===== config.mk =====
export PLATFORM = ihp-sg13g2
export DESIGN_NAME = cmsdk_uart_capture_mc
export DESIGN_NICKNAME = d
export VERILOG_FILES = /design/src/rtl/cmsdk_uart_capture_mc.sv
export SDC_FILE = /design/constraint.sdc
export NUM_CORES = 1
export LEC_CHECK = 0
export BUFFER_PORTS_ARGS = -buffer_cell sg13g2_buf_4
export CAP_MARGIN = 20
export CORE_ASPECT_RATIO = 0.75
export CORE_UTILIZATION = 41
export DETAILED_ROUTE_END_ITERATION = 6
export HOLD_SLACK_MARGIN = 0.06
export PLACE_DENSITY_LB_ADDON = 0.05
export SYNTH_ARGS = -nofsm -noshare
export SYNTH_HDL_FRONTEND = slang
export SYNTH_SLANG_ARGS = --single-unit

===== constraint.sdc =====
create_clock -name CLK -period 1.22 [get_ports CLK]
set_input_delay 0.244 -clock CLK [delete_from_list [all_inputs] [get_ports CLK]]
set_output_delay 0.244 -clock CLK [all_outputs]
set_load 0.03 [all_outputs]

===== src/rtl/cmsdk_uart_capture_mc.sv =====
// Multi-channel UART capture with per-channel framing checks and an
// escape-prefixed command decoder on one channel.
module cmsdk_uart_capture_mc #(
  parameter int          NUM_CH    = 2,
  parameter int          BIT_CLKS  = 16,
  parameter int          DATA_BITS = 8,
  parameter int          CMD_CH    = 0,
  parameter logic [7:0]  ESC_CODE  = 8'h1B
) (
  input  logic                  CLK,
  input  logic                  RESETn,
  input  logic [NUM_CH-1:0]     RXD,
  output logic [NUM_CH-1:0]     CHAR_VALID,
  output logic [NUM_CH*8-1:0]   CHAR_DATA,
  output logic [NUM_CH-1:0]     FRAME_ERR,
  output logic                  DEBUG_TESTER_ENABLE,
  output logic                  SIMULATIONEND,
  output logic [7:0]            AUXCTRL
);

  localparam int HALF = BIT_CLKS / 2;
  localparam int CW   = $clog2(BIT_CLKS);
  localparam int BW   = $clog2(DATA_BITS);

  typedef enum logic [2:0] {IDLE, START, DATA, STOP, WAIT_HIGH} rx_state_e;
  typedef enum logic [1:0] {C_IDLE, C_ESC, C_AUX} cmd_state_e;

  logic [NUM_CH-1:0]    sync1_q, sync1_d, sync2_q, sync2_d, prev_q, prev_d;
  logic [1:0]           arm_q, arm_d;
  rx_state_e            state_q [NUM_CH];
  rx_state_e            state_d [NUM_CH];
  logic [CW-1:0]        cnt_q   [NUM_CH];
  logic [CW-1:0]        cnt_d   [NUM_CH];
  logic [BW-1:0]        bit_q   [NUM_CH];
  logic [BW-1:0]        bit_d   [NUM_CH];
  logic [DATA_BITS-1:0] shift_q [NUM_CH];
  logic [DATA_BITS-1:0] shift_d [NUM_CH];
  logic [NUM_CH-1:0]    valid_q, valid_d, ferr_q, ferr_d;
  logic [NUM_CH*8-1:0]  data_q, data_d;

  cmd_state_e           cmd_q, cmd_d;
  logic                 dte_q, dte_d, simend_q, simend_d;
  logic [7:0]           aux_q, aux_d;
  logic                 cmd_vld, cmd_ferr;
  logic [7:0]           cmd_byte;

  always_comb begin
    sync1_d = RXD;
    sync2_d = sync1_q;
    arm_d   = {arm_q[0], 1'b1};
    // prev stays 0 until the synchroniser holds real line samples, so a line
    // held low across reset release is not mistaken for a falling edge
    prev_d  = sync2_q & {NUM_CH{arm_q[1]}};
    valid_d = '0;
    ferr_d  = '0;
    data_d  = data_q;
    for (int unsigned ch = 0; ch < NUM_CH; ch++) begin
      state_d[ch] = state_q[ch];
      cnt_d[ch]   = cnt_q[ch] + 1'b1;
      bit_d[ch]   = bit_q[ch];
      shift_d[ch] = shift_q[ch];
      case (state_q[ch])
        IDLE: begin
          cnt_d[ch] = '0;
          if (prev_q[ch] && !sync2_q[ch]) state_d[ch] = START;
        end
        START: begin
          if (cnt_q[ch] == CW'(HALF)) begin
            cnt_d[ch]   = '0;
            bit_d[ch]   = '0;
            state_d[ch] = sync2_q[ch] ? IDLE : DATA;
          end
        end
        DATA: begin
          if (cnt_q[ch] == CW'(BIT_CLKS - 1)) begin
            cnt_d[ch]   = '0;
            shift_d[ch] = {sync2_q[ch], shift_q[ch][DATA_BITS-1:1]};
            bit_d[ch]   = bit_q[ch] + 1'b1;
            if (bit_q[ch] == BW'(DATA_BITS - 1)) state_d[ch] = STOP;
          end
        end
        STOP: begin
          if (cnt_q[ch] == CW'(BIT_CLKS - 1)) begin
            cnt_d[ch] = '0;
            if (sync2_q[ch]) begin
              valid_d[ch]        = 1'b1;
              data_d[ch*8 +: 8]  = 8'(shift_q[ch]);
              state_d[ch]        = IDLE;
            end else begin
              ferr_d[ch]  = 1'b1;
              state_d[ch] = WAIT_HIGH;
            end
          end
        end
        WAIT_HIGH: begin
          cnt_d[ch] = '0;
          if (sync2_q[ch]) state_d[ch] = IDLE;
        end
        default: state_d[ch] = IDLE;
      endcase
    end
  end

  // Decoder reacts to the next-state pulse so its outputs move on the same
  // edge that raises CHAR_VALID[CMD_CH]
  assign cmd_vld  = valid_d[CMD_CH];
  assign cmd_ferr = ferr_d[CMD_CH];
  assign cmd_byte = data_d[CMD_CH*8 +: 8];

  always_comb begin
    cmd_d    = cmd_q;
    dte_d    = dte_q;
    simend_d = simend_q;
    aux_d    = aux_q;
    if (cmd_ferr) begin
      cmd_d = C_IDLE;
    end else if (cmd_vld) begin
      case (cmd_q)
        C_IDLE: if (cmd_byte == ESC_CODE) cmd_d = C_ESC;
        C_ESC: begin
          cmd_d = C_IDLE;
          if (cmd_byte == 8'h11)          dte_d    = 1'b1;
          else if (cmd_byte == 8'h12)     dte_d    = 1'b0;
          else if (cmd_byte == 8'h04)     simend_d = 1'b1;
          else if (cmd_byte == 8'h13)     cmd_d    = C_AUX;
          else if (cmd_byte == ESC_CODE)  cmd_d    = C_ESC;
        end
        C_AUX: begin
          aux_d = cmd_byte;
          cmd_d = C_IDLE;
        end
        default: cmd_d = C_IDLE;
      endcase
    end
  end

  always_ff @(posedge CLK or negedge RESETn) begin
    if (!RESETn) begin
      sync1_q  <= '1;
      sync2_q  <= '1;
      prev_q   <= '0;
      arm_q    <= '0;
      valid_q  <= '0;
      ferr_q   <= '0;
      data_q   <= '0;
      for (int unsigned ch = 0; ch < NUM_CH; ch++) begin
        state_q[ch] <= IDLE;
        cnt_q[ch]   <= '0;
        bit_q[ch]   <= '0;
        shift_q[ch] <= '0;
      end
      cmd_q    <= C_IDLE;
      dte_q    <= 1'b0;
      simend_q <= 1'b0;
      aux_q    <= '0;
    end else begin
      sync1_q  <= sync1_d;
      sync2_q  <= sync2_d;
      prev_q   <= prev_d;
      arm_q    <= arm_d;
      valid_q  <= valid_d;
      ferr_q   <= ferr_d;
      data_q   <= data_d;
      for (int unsigned ch = 0; ch < NUM_CH; ch++) begin
        state_q[ch] <= state_d[ch];
        cnt_q[ch]   <= cnt_d[ch];
        bit_q[ch]   <= bit_d[ch];
        shift_q[ch] <= shift_d[ch];
      end
      cmd_q    <= cmd_d;
      dte_q    <= dte_d;
      simend_q <= simend_d;
      aux_q    <= aux_d;
    end
  end

  assign CHAR_VALID          = valid_q;
  assign CHAR_DATA           = data_q;
  assign FRAME_ERR           = ferr_q;
  assign DEBUG_TESTER_ENABLE = dte_q;
  assign SIMULATIONEND       = simend_q;
  assign AUXCTRL             = aux_q;

endmodule

==> results.yml, run 1 <==
finish:
  num-nets-final: 356
  final_cell_mix: "dfrbpq_1 (72), buf_1 (42), buf_4 (34)"
  fin_util_pct: 52.80
  final_common_cell: "dfrbpq_1"
  area_growth_pct: 22.92
  drive_gt1_share_pct: 17.81
  diodes: 0
  final_area_mm2: 0.007074
floorplanning:
  die_w_um: 171.8
  taps: 0
  ioPinCount: 34
  row_count: 26
  die_h_um: 137.6
  initial_core_util_pct: 42.96
  dieArea_mm2: 0.02364
  design.core.area_mm2: 0.01340
run_status:
  violations: "max-fanout violations"
  outcome: "complete, but fails checks"
place:
  gp_congestion: 0.4540
  placed_area_mm2: 0.006546
  port_buffers: 33
  dp_hpwl_um: 6303
clocking:
  root_buffer: "buf_4"
  cts_tree: "built"
  clk_pin_slew_worst_paths_ns: 0.03
  cts_setup_buffers: 0
  clk_latency_ns: 0.33
  cts.sinks: 76
  h-tree-depth: 4
  numCtsBuffers: 17
  max-clock-path-buffers: 2
route:
  avgViaCountPerCell: 5.871
  wl_um: 8571
  dr.pass1.iters: 4
  first_iter_violations: 104
  final_antenna_net_count: 0
  metal4_length_um: 26
  drc_errors: 0
  routedWlPerCell_um: 23.48
  via_count: 2143
  metal2_length_um: 4101
  wl_metal3_um: 4443
synth:
  syn_area_mm2: 0.005755
  avgSynthCellArea_um2: 21.72
  yosysWarnings: 1
  yosysSeqAreaShare_pct: 64.69
  synth-seq-cells: 76
  syn_nets: 269
  synth_ff_type: "dfrbpq_1"
  synth_cells: 265
  synthDistinctLibCells: 29
sta:
  relSlewSlack_pct: 88.75
  fin_crit_sh_pct: 91.60
  finalCriticalPeriod_ns: 1.117
  maxSlewViolCount: 0
  max_freq_mhz: 894.9
  hold_ws_ns: 0.1934
  fin_tns_setup_ns: 0
  grt_setup_unrepaired: "false"
  clock_skew_ns: 0.008607
  setup_viol_count_final: 0
  worst_pin_slew_ns: 0.2821
  finalHoldViolations: 0
  drv_fanout: 1
worst_setup_path:
  cp.arrival_ns: 1.33
  cp.required_ns: 1.44
  cp_slowest_cell: "dfrbpq_1"
  crit_buf_inv: 2
  path_cells: "and4_1, buf_1, nand3_1, buf_2, mux2_1"
  cp-end-kind: "flip-flop"
  slowest_delay_ns: 0.21
  path_class: "reg2reg"
  critical_path_peak_fanout: 7
  cp-start-kind: "flip-flop"
  cp_top_family: "simple AND/OR/NAND/NOR gates"
pwr:
  powerDensity_mw_per_mm2: 856.3
  finalPower_mw: 6.058
  leakage_nw: 439.9
  vdd_drop_max_uv: 28400
hold_path:
  hold_path_class: "reg2reg"
job:
  drv_cap: 0
grt:
  antenna_found_initial: 0
  grt_use_total_pct: 5.300
  overflow: 0
  grt_max_degree: 17
  grt_pass1_wl_um: 14330
  grt_pass1_vias: 2334
power breakdown:
part | total, mW | internal [mW] | switching, mW
sequential | 3.70 | 3.62 | 0.0774
combinational | 0.570 | 0.231 | 0.338
clock | 1.79 | 1.10 | 0.688
total | 6.06 | 4.95 | 1.10
logic make-up after synthesis:
group,Yosys count,share of synthesized area (%)
buffers and inverters,21,2.333
and+or+nand+nor,94,15.29
muxes,32,10.09
DFF,76,64.69
AOI/OAI and AO/OA,35,5.957
other,1,0.1261
xor gates and xnor gates,6,1.513
area by class of cell:
type	instances	area, µm²
sequential	76	3730
inverter	14	76.20
clock inverter	4	21.77
timing repair buffer	75	876.4
clock buffer	28	471.7
multi-input combinational	167	1891
tie	1	7.258
fill	737	6323
state kept, by name, summed over array words and instances, names as in the netlist:
signal and flops:
DEBUG_TESTER_ENABLE 1, CHAR_DATA 16, SIMULATIONEND 1, shift_q 16
bit_q 6, sync2_q 2, sync1_q 2, state_q 6
prev_q 2, cmd_q 2, FRAME_ERR 2, AUXCTRL 8
arm_q 2, cnt_q 8, CHAR_VALID 2
what timing repair did:
action / CTS / global route
hold endpoints to repair: 2 / 0
hold buffers: 2 / 0
resized for setup: 0 / 1
setup endpoints to repair: 0 / 4
cells in the mapped netlist (4+ instances only):
| library cell | instances | share of area [%] |
|---|---|---|
| mux2_1 | 32 | 10 |
| a21oi_1 | 12 | 1.9 |
| nor2_1 | 24 | 3.0 |
| buf_1 | 6 | 0.76 |
| nand4_1 | 7 | 1.3 |
| o21ai_1 | 16 | 2.5 |
| and4_1 | 5 | 1.3 |
| nand3_1 | 9 | 1.4 |
| nand2_1 | 17 | 2.1 |
| dfrbpq_1 | 76 | 65 |
| nor2b_1 | 8 | 1.3 |
| inv_1 | 14 | 1.3 |
| xor2_1 | 4 | 1.0 |
worst reg2reg max path, delay by kind of cell (launching register included):
family / cells / stage delay [ns]
simple gates: 2 / 0.36
buf+inv: 2 / 0.28
flops: 1 / 0.21
mux: 1 / 0.15
metrics by stage:
step / setup WS [ns] / instances
after floorplan: -0.1044 / 265
after global placement: 0.1033 / 331
after detailed placement: 0.06756 / 331
after CTS: 0.05443 / 365
after global routing: 0.004533 / 365
final: 0.1025 / 365
final timing paths:
kind                                      start                endpoint  slack, ns  depth (start not counted)
hold / removal             sync1_q[0]$_DFF_PN1_    sync2_q[0]$_DFF_PN1_       0.19                          0
max in group asynchronous                RESETn  state_q[2]$_DFFE_PN0P_       0.72                          3
setup / recovery             cnt_q[2]$_DFF_PN0_  shift_q[1]$_DFFE_PN0P_       0.10                          5
hold reg to reg            sync1_q[0]$_DFF_PN1_    sync2_q[0]$_DFF_PN1_       0.19                          0
setup reg to reg             cnt_q[2]$_DFF_PN0_  shift_q[1]$_DFFE_PN0P_       0.10                          5
min in group asynchronous                RESETn  state_q[5]$_DFFE_PN0P_       0.24                          2
routing by layer:
layer	global-route usage [%]	vias up	part of all wire, %
Metal1	-	1177	-
Metal2	11.32	959	48
Metal3	9.933	7	52
Metal4	0	0	0.30
Metal5	0	-	0
(Power assumes the default switching activity.)
==> run 2: changes to the inputs <==
Settings changed: REMOVE_ABC_BUFFERS from default to 1.
==> run 2 against run 1 <==
Net effect: the run still ends with max-fanout violations unresolved; global-route usage shrank 0.058 points; register-to-register slack lost 0.02 ns; power shrank 2.3%; sequential power is essentially flat; setup slack lost 0.019 ns; highest routed layer unchanged.
==> results.yml, run 2 (synthesis results as in run 1) <==
run_status:
  outcome: "complete, but fails checks"
  violations: "max-fanout violations"
place:
  gp_congestion: 0.4533
  place_inst: 332
  dp_hpwl_um: 6296
  port_buffers: 33
  preCtsSetupSlack_ns: 0.04163
floorplanning:
  die_h_um: 137.6
  die_w_um: 171.8
  dieArea_mm2: 0.02364
  ioPinCount: 34
  row_count: 26
  design.core.area_mm2: 0.01340
  taps: 0
  initial_core_util_pct: 42.96
finish:
  stdcell_count: 355
  area_growth_pct: 21.72
  drive_gt1_share_pct: 17.46
  fin_util_pct: 52.29
  final_common_cell: "dfrbpq_1"
  num-nets-final: 357
  final_cell_mix: "dfrbpq_1 (76), buf_4 (38), mux2_1 (32), buf_1 (32), nor2_1 (23)"
  diodes: 0
route:
  final_antenna_net_count: 0
  dr.pass1.iters: 4
  via_count: 2158
  drc_errors: 0
  routedWlPerCell_um: 24.21
  avgViaCountPerCell: 6.079
  wl_um: 8593
  first_iter_violations: 74
worst_setup_path:
  slowest_delay_ns: 0.23
  cp_slowest_cell: "or4_1"
  cp.required_ns: 1.43
  cp.arrival_ns: 1.34
  cp-end-kind: "flip-flop"
  path_cells: "nand2b_1, or4_1, buf_1, or4_1, nand3_1"
  critical_path.startpoint: "state_q[5]$_DFFE_PN0P_"
  crit_buf_inv: 1
  path_class: "reg2reg"
  crit_top_cell: "or4_1"
  cp_top_family: "simple AND/OR/NAND/NOR gates"
  cp-start-kind: "flip-flop"
  r2r_start: "state_q[5]$_DFFE_PN0P_"
  critical_path_peak_fanout: 8
sta:
  maxSlewViolCount: 0
  setup_viol_count_final: 0
  relSlewSlack_pct: 89.60
  finalHoldViolations: 0
  fin_tns_setup_ns: 0
  worst_slack_ns: 0.08303
  grt_setup_unrepaired: "false"
  worst_pin_slew_ns: 0.2608
  clock_skew_ns: 0.006115
  drv_fanout: 1
  fin_crit_sh_pct: 93.19
  finalCriticalPeriod_ns: 1.137
  max_freq_mhz: 879.5
hold_path:
  hold_path_class: "in2async"
clocking:
  max-clock-path-buffers: 2
  cts_tree: "built"
  numCtsBuffers: 17
  h-tree-depth: 4
  cts_setup_buffers: 0
  clk_pin_slew_worst_paths_ns: 0.03
  clk_latency_ns: 0.33
  root_buffer: "buf_4"
  cts.sinks: 76
grt:
  grt_pass1_wl_um: 14180
  grt_use_total_pct: 5.242
  antenna_found_initial: 0
  grt_max_degree: 17
  grt_pass1_vias: 2311
  overflow: 0
job:
  drv_cap: 0
pwr:
  vdd_drop_max_uv: 5336
  leakage_nw: 446.2
  powerDensity_mw_per_mm2: 844.4
[run 2: cell type report]
type | count | area [µm²]
repair buffers | 76 | 890.9
multi-input cells | 167 | 1894
clock buffers | 17 | 391.9
tie cells | 1 | 7.258
clock inverters | 4 | 21.77
inverters | 14 | 76.20
flip-flops and latches | 76 | 3723
fillers | 730 | 6392
[run 2: repair_timing]
item | in CTS | in global routing
hold endpoints to repair | 2 | 0
endpoints found under the setup margin | 0 | 7
resized for setup | 0 | 2
hold buffers | 2 | 0
[run 2: worst paths after layout]
kind / endpoint / slack (ns) / cells past startpoint
hold reg to reg: arm_q[1]$_DFF_PN0_ / 0.19 / 0
hold / removal: sync1_q[0]$_DFF_PN1_ / 0.13 / 1
min in group CLK: arm_q[1]$_DFF_PN0_ / 0.19 / 0
max in group asynchronous: bit_q[0]$_DFFE_PN0P_ / 0.72 / 3
setup / recovery: DEBUG_TESTER_ENABLE$_DFFE_PN0P_ / 0.08 / 5
setup reg to reg: DEBUG_TESTER_ENABLE$_DFFE_PN0P_ / 0.08 / 5
[run 2: layer usage]
layer	GRT usage (%)	up-vias	wire length, µm
Metal1	-	1168	-
Metal2	11.75	974	4402
Metal3	9.380	16	4139
Metal4	0	0	51
Metal5	0	-	0
[run 2: power by group]
group / total (mW) / switching [mW] / internal (mW)
sequential: 3.68 / 0.0612 / 3.61
combinational: 0.605 / 0.363 / 0.242
clock: 1.63 / 0.639 / 0.996
total: 5.92 / 1.06 / 4.85
[run 2: worst reg2reg max path, stage delays in order, from the launching register on]
cell	delay [ns]
dfrbpq_1	0.22
nand2b_1	0.16
or4_1	0.23
buf_1	0.16
or4_1	0.21
nand3_1	0.05
[run 2: stage by stage]
step,hold slack (ns),power [mW],instance area (µm²)
2_1_floorplan,0.1836,4.083,5697
3_3_place_gp,0.1840,4.307,6550
3_5_place_dp,0.1842,4.304,6550
4_1_cts,0.1174,5.959,6996
5_1_grt,0.1073,6.152,7005
6_report,0.1263,5.916,7005
==> run 3: changes to the inputs <==
Settings changed: PLACE_DENSITY from default to 0.66, PLACE_DENSITY_LB_ADDON 0.05 to default.
==> run 3 against run 2 <==
Net effect: the flow still finishes with violations (max-fanout violations); die area unchanged; non-clock buffer count decreased by 7; cell count decreased by 2.0%; global-route usage about the same.
==> results.yml, run 3 (synthesis results as in run 1) <==
run_status:
  outcome: "complete, but fails checks"
  violations: "max-fanout violations"
place:
  dp_hpwl_um: 6275
  port_buffers: 33
  gp_congestion: 0.4782
  place_inst: 325
  preCtsSetupSlack_ns: 0.1121
  placed_area_mm2: 0.006477
sta:
  hold_ws_ns: 0.1170
  worst_pin_slew_ns: 0.2889
  grt_setup_unrepaired: "false"
  setup_viol_count_final: 0
  maxSlewViolCount: 0
  fin_crit_sh_pct: 92.36
  clock_skew_ns: 0.004157
  drv_fanout: 1
  finalCriticalPeriod_ns: 1.127
  fin_tns_setup_ns: 0
  max_freq_mhz: 887.5
  relSlewSlack_pct: 88.48
  finalHoldViolations: 0
  worst_slack_ns: 0.09326
route:
  routedWlPerCell_um: 23.90
  avgViaCountPerCell: 6.043
  drc_errors: 0
  final_antenna_net_count: 0
  wl_um: 8317
  first_iter_violations: 129
  dr.pass1.iters: 4
  via_count: 2103
clocking:
  h-tree-depth: 4
  clk_latency_ns: 0.33
  max-clock-path-buffers: 2
  cts_tree: "built"
  root_buffer: "buf_4"
  clk_pin_slew_worst_paths_ns: 0.03
  numCtsBuffers: 17
  cts.sinks: 76
finish:
  final_common_cell: "dfrbpq_1"
  final_cell_mix: "dfrbpq_1 (76), buf_4 (36), mux2_1 (32)"
  final_area_mm2: 0.006931
  stdcell_count: 348
  diodes: 0
  fin_util_pct: 51.73
  num-nets-final: 350
  drive_gt1_share_pct: 18.10
  area_growth_pct: 20.43
grt:
  grt_use_total_pct: 5.204
  antenna_found_initial: 0
  overflow: 0
  grt_max_degree: 17
  grt_pass1_wl_um: 14030
  grt_pass1_vias: 2326
floorplanning:
  die_w_um: 171.8
  ioPinCount: 34
  dieArea_mm2: 0.02364
  initial_core_util_pct: 42.96
  die_h_um: 137.6
  row_count: 26
  design.core.area_mm2: 0.01340
  taps: 0
worst_setup_path:
  cp-end-kind: "flip-flop"
  cp.arrival_ns: 1.34
  critical_path_peak_fanout: 8
  path_class: "reg2reg"
  cp-start-kind: "flip-flop"
  cp.required_ns: 1.43
pwr:
  clock_power_share_pct: 27.6
  leakage_nw: 453.3
  switching_power_mw: 1.047
  comb_power_share_pct: 9.7
  switching_share_pct: 17.77
  p_int_mw: 4.843
  seq_power_share_pct: 62.7
  finalPower_mw: 5.890
  vdd_drop_max_uv: 8624
  powerDensity_mw_per_mm2: 849.8
hold_path:
  hold_path_class: "in2async"
job:
  drv_cap: 0
## run 3: path summary, 6_finish.rpt
check / start / to / slack [ns] / depth (start not counted)
max: state_q[5]$_DFFE_PN0P_ / DEBUG_TESTER_ENABLE$_DFFE_PN0P_ / 0.09 / 5
min: RESETn / shift_q[9]$_DFFE_PN0P_ / 0.12 / 1
max reg2reg: state_q[5]$_DFFE_PN0P_ / DEBUG_TESTER_ENABLE$_DFFE_PN0P_ / 0.09 / 5
min reg2reg: sync1_q[1]$_DFF_PN1_ / sync2_q[1]$_DFF_PN1_ / 0.19 / 0
max in group asynchronous: RESETn / bit_q[2]$_DFFE_PN0P_ / 0.71 / 3
min in group CLK: sync1_q[1]$_DFF_PN1_ / sync2_q[1]$_DFF_PN1_ / 0.19 / 0
## run 3: final cells by class
type                            instances  area (µm²)
Clock buffer                           17       391.9
Clock inverter                          4       21.77
Fill cell                             715        6467
Inverter                               14       78.02
Multi-Input combinational cell        167        1894
Sequential cell                        76        3723
Tie cell                                1       7.258
Timing Repair Buffer                   69       814.7
## run 3: power by group through the flow
stage / clock (mW) / combinational [mW] / sequential (mW)
after floorplan: 0 / 0.305 / 3.78
after global placement: 0 / 0.561 / 3.72
after detailed placement: 0 / 0.560 / 3.73
after CTS: 1.67 / 0.569 / 3.69
after global routing: 1.76 / 0.648 / 3.71
final: 1.62 / 0.571 / 3.69
## run 3: worst max-delay path, stage by stage (launching register included)
cell,delay (ns)
dfrbpq_1,0.22
nand2b_1,0.15
or4_1,0.23
buf_1,0.17
or4_1,0.21
nand3_1,0.04
## run 3: timing repair
item | CTS | global route
hold buffers | 2 | 0
endpoints found under the hold margin | 2 | 0
endpoints found under the setup margin | 0 | 3
setup buffers | 0 | 0
resized for setup | 0 | 3
## run 3: metal layers
metal	vias to the layer above	global-route usage [%]	routed length, µm
Metal5	-	0	0
Metal4	0	0	76
Metal3	17	9.335	4154
Metal2	931	11.64	4086
Metal1	1155	-	-
